[src/rtl/mont_prep_mod.sv]
// mont_prep_mod: computes T = Y*2^WIDTH mod N by modular doubling; define PREP_RADIX4_EN for two bits per cycle
module mont_prep_mod #(
  parameter int WIDTH = 256,
  parameter int CNT_W = 9
) (
  input  logic             clk,
  input  logic             rst_n,
  input  logic             start,
  input  logic [WIDTH-1:0] Y,
  input  logic [WIDTH-1:0] N,
  output logic [WIDTH-1:0] T,
  output logic [WIDTH-1:0] N_out,
  output logic             busy,
  output logic             done
);
  localparam logic [1:0] S_IDLE = 2'd0;
  localparam logic [1:0] S_CALC = 2'd1;
  localparam logic [1:0] S_DONE = 2'd2;
  logic [1:0]       state;
  logic [CNT_W-1:0] cnt;
  logic [WIDTH-1:0] t_nxt;
`ifdef PREP_RADIX4_EN
  localparam int ITERS = WIDTH / 2;
  logic [WIDTH:0]   n2;
  logic [WIDTH+1:0] n3;
  logic [WIDTH+2:0] q, m;
  // largest multiple of N not exceeding 4T, so the remainder stays below N
  always_comb begin
    q = {1'b0, T, 2'b00};
    m = q >= {1'b0, n3} ? {1'b0, n3} :
        q >= {2'b0, n2} ? {2'b0, n2} :
        q >= {3'b0, N_out} ? {3'b0, N_out} : '0;
    t_nxt = WIDTH'(q - m);
  end
`else
  localparam int ITERS = WIDTH;
  logic [WIDTH+1:0] d;
  always_comb begin
    d = {1'b0, T, 1'b0};
    t_nxt = WIDTH'(d >= {2'b0, N_out} ? d - {2'b0, N_out} : d);
  end
`endif
  assign busy = state == S_CALC;
  always_ff @(posedge clk) begin
    if (rst_n) begin
      state <= S_IDLE;
      T     <= '0;
      N_out <= '0;
      cnt   <= '0;
      done  <= 1'b0;
`ifdef PREP_RADIX4_EN
      n2    <= '0;
      n3    <= '0;
`endif
    end else begin
      done <= 1'b0;
      if (state == S_IDLE && start) begin
        T     <= Y;
        N_out <= N;
        cnt   <= '0;
        state <= S_CALC;
`ifdef PREP_RADIX4_EN
        n2    <= {N, 1'b0};
        n3    <= {1'b0, N, 1'b0} + {2'b0, N};
`endif
      end else if (state == S_CALC) begin
        T     <= t_nxt;
        cnt   <= cnt + CNT_W'(1);
        state <= cnt == CNT_W'(ITERS - 1) ? S_DONE : S_CALC;
      end else if (state == S_DONE) begin
        done  <= 1'b1;
        state <= S_IDLE;
      end
    end
  end
endmodule

[config.mk]
export PLATFORM = ihp-sg13g2
export DESIGN_NAME = mont_prep_mod
export DESIGN_NICKNAME = d
export VERILOG_FILES = /design/src/rtl/mont_prep_mod.sv
export SDC_FILE = /design/constraint.sdc
export NUM_CORES = 2
export LEC_CHECK = 0
export BUFFER_PORTS_ARGS = -buffer_cell sg13g2_buf_4
export CORE_ASPECT_RATIO = 0.6
export CORE_MARGIN = 20
export CORE_UTILIZATION = 40
export DETAILED_ROUTE_END_ITERATION = 7
export PLACE_DENSITY = 0.59
export SLEW_MARGIN = 30
export SYNTH_ARGS = -nofsm -noshare
export SYNTH_HDL_FRONTEND = slang
export SYNTH_SLANG_ARGS = --single-unit
export TNS_END_PERCENT = 100
[constraint.sdc]
create_clock -name clk -period 7.19 [get_ports clk]
set_clock_uncertainty 0.2 [all_clocks]
set_input_delay 1.7975 -clock clk [delete_from_list [all_inputs] [get_ports clk]]
set_output_delay 1.7975 -clock clk [all_outputs]
set_load 0.01 [all_outputs]
==> results.toml <==
[run_status]
outcome = "complete, but fails checks"
violations = "fanout limit"

[min_path]
hold_class = "reg -> reg"
holdCritStartpoint = "N_out[63]"
whs_endpoint = "N_out[63]"
hold_path_depth = 2

[power_and_ir_drop]
p_per_area_mw_per_mm2 = 145
leakagePower_nw = 7700
vdd_drop_max_mv = 5.03

[sta]
tns_ps = 0
fin_hold_ws_ps = 123
fanout_violations = 1
worstMarginPinSlew_ps = 765
setup_viol = 0
finalCritPeriodShare_pct = 73.9
setup_ws_ps = 1870
fmax_mhz = 188
slew_viol_final = 0
rsz0062_at_grt = "false"
hold_viol_final = 0
slew_headroom_pct = 69.5
post-route-min-period_ps = 5320

[final_layout]
stdcell_area_mm2 = 0.109
drive_above_1_share_pct = 13.7
area_growth_pct = 19.6
fin_nets = 9164
diodes = 0

[global_routing]
antenna_found_initial = 0
grt_max_degree = 17
grt_remaining_overflow = 0
grt_usage_pct = 15.0
first_global_vias = 55300
grt_pass1_wl_um = 451000

[synthesis]
seq_area_frac_synth_pct = 28.2
ys_ff_latch = 524
yosys.area.top_type = "dfrbpq_1"
ys_warn_count = 1
syn_area_mm2 = 0.0909
synth_flop_cell = "dfrbpq_1"
synth.distinct_cells = 38
synth.area.top_cells = "dfrbpq_1, a21oi_1, nand2_1"
synthCells = 7598
synth.most_common_cell = "nand2_1"
yosys.area.top_type_share_pct = 28.2
avgSynthCellArea_um2 = 12.0
ys_top_cells_by_count = "nand2_1, a21oi_1, buf_1"

[die]
initial_utilization_pct = 40.7
die_h_um = 409
core-area_mm2 = 0.223
die-area_mm2 = 0.268
ioPinCount = 1029
tap_cells = 0
core.rowCount = 96
die_x_um = 655

[place]
pre_cts_ws_ps = 1990
placed_cell_area_mm2 = 0.104
dp_hpwl_um = 281000
portBuffers = 1028
place.gp.congestion = 0.648

[worst_setup_path]
path_max_fanout = 6
critPathMaxStageDelay_ps = 540
required_ps = 7220
path_cells = "nor2b_1 > a21oi_1 > a221oi_1 > or4_1 > nand4_1 > a221oi_1 > nand3b_1 > a221oi_1 > o21ai_1 > a21o_1 > a221oi_1 > nor3_1 > or4_1 > a221oi_1 > o21ai_1 > nand2b_1 > and2_1 > xnor2_1 > nor2_1 > xnor2_1 > a21o_1 > o21ai_1"
worst_setup_path_end_kind = "flop"
startpoint_type = "flop"
crit_top_cell = "a221oi_1"
r2r_slack_ps = 1870
r2r_end = "T[219]"
ff2ff_path_depth = 22
worst-endpoint-arrival_ps = 5340
r2r-start = "N_out[28]"
path_class = "reg -> reg"
cp_slowest_cell = "a221oi_1"

[clocking]
cts_root_buffer = "buf_16"
cts_num_sinks = 524
htreeDepth = 4
cts_hold_buf = 0
cts_resized = 0
insertion_delay_ps = 370
numCtsBuffers = 83
cts_tree = "done"
cts_setup_buffers = 0
cts_max_path_buffers = 3
cts.reportedPaths.clkPinSlew_ps = 30

[route]
dr_total_vias = 54400
finalWirelength_um = 325000
ant_nets = 0
dr.pass1.iters = 5
wire_per_inst_um = 37.5
drtIter0Drc = 3385
vias_per_cell = 6.28
drc_errors = 0

[run]
maxCapViolations = 0
[worst max-delay path by stage]
stage	from	endpoint	slack [ps]
2_1_floorplan	N_out[1]	T[252]	3630
3_3_place_gp	T[16]	T[252]	2070
3_5_place_dp	T[16]	T[252]	1990
4_1_cts	T[16]	T[252]	1940
5_1_grt	N_out[63]	T[162]	1660
6_report	N_out[28]	T[219]	1870
[sequential cells by signal, indices dropped and copies added (netlist names)]
register / count
N_out: 256
T: 256
cnt: 9
done: 1
state: 2
[metrics by stage]
stage | cells | power [W] | utilization, %
floorplan | 8121 | 0.0101 | -
global placement | 8564 | 0.0125 | 46.7
detailed placement | 8564 | 0.0125 | 46.7
CTS | 8662 | 0.0155 | 48.7
global route | 8662 | 0.0165 | 48.7
finish | 8662 | 0.0157 | 48.7
[critical path: cells and delay by family (launching register included)]
kind	cells	cell delay (ps)
flops	1	260
simple gates	9	1920
compound gates	11	2600
xor+xnor	2	190
[layout by cell type (no fill, tap or decap), types with 11 or more instances in the layout]
master / Yosys / final
nor2_1: 633 / 633
buf_4: 74 / 1028
dfrbpq_1: 524 / 524
nor4_1: 83 / 83
and4_1: 22 / 22
or3_1: 26 / 26
buf_1: 720 / 406
or4_1: 29 / 29
xnor2_1: 411 / 411
tiehi: 1 / 524
a21oi_2: 11 / 11
nor4_2: 23 / 23
nor3_1: 95 / 95
and3_1: 23 / 23
inv_1: 323 / 323
a221oi_1: 96 / 96
buf_16: 0 / 97
nor2b_1: 379 / 379
nand3_1: 123 / 123
a21oi_1: 907 / 907
xor2_1: 219 / 219
nand2b_1: 409 / 409
a22oi_1: 211 / 211
nand2_1: 1070 / 1070
and2_1: 124 / 124
nand3b_1: 23 / 23
o21ai_1: 569 / 569
a21o_1: 118 / 118
or2_1: 46 / 46
nand4_1: 85 / 85
[power by group]
group / internal [W] / switching, W
clock network: 0.00196 / 0.00107
logic: 0.00300 / 0.00462
registers: 0.00448 / 0.000580
total: 0.00944 / 0.00626
[cell families after synthesis]
kind of cell | synth area share [%]
other | 0.00798
XOR/XNOR | 10.1
buffers and inverters | 11.1
flip-flops | 28.2
AO/OA/AOI/OAI | 20.6
AND/OR/NAND/NOR | 30.0
[metal layers]
metal	up-vias	share of wire [%]	global-route usage (%)	wire [um]
Metal1	26900	-	-	-
Metal2	25700	42	29.2	136000
Metal3	1635	53	29.2	171000
Metal4	165	3.7	0.648	12100
Metal5	-	1.7	0.794	5420
[final cells by class]
| cell class | count | area, um^2 |
|---|---|---|
| flip-flops and latches | 524 | 25700 |
| inverters | 323 | 1760 |
| clock inverters | 1 | 10.9 |
| repair buffers | 1438 | 17900 |
| tie cells | 524 | 3800 |
| clock buffers | 97 | 4400 |
| multi-input cells | 5755 | 55200 |
| fillers | 13900 | 114000 |
(Power assumes the default switching activity.)
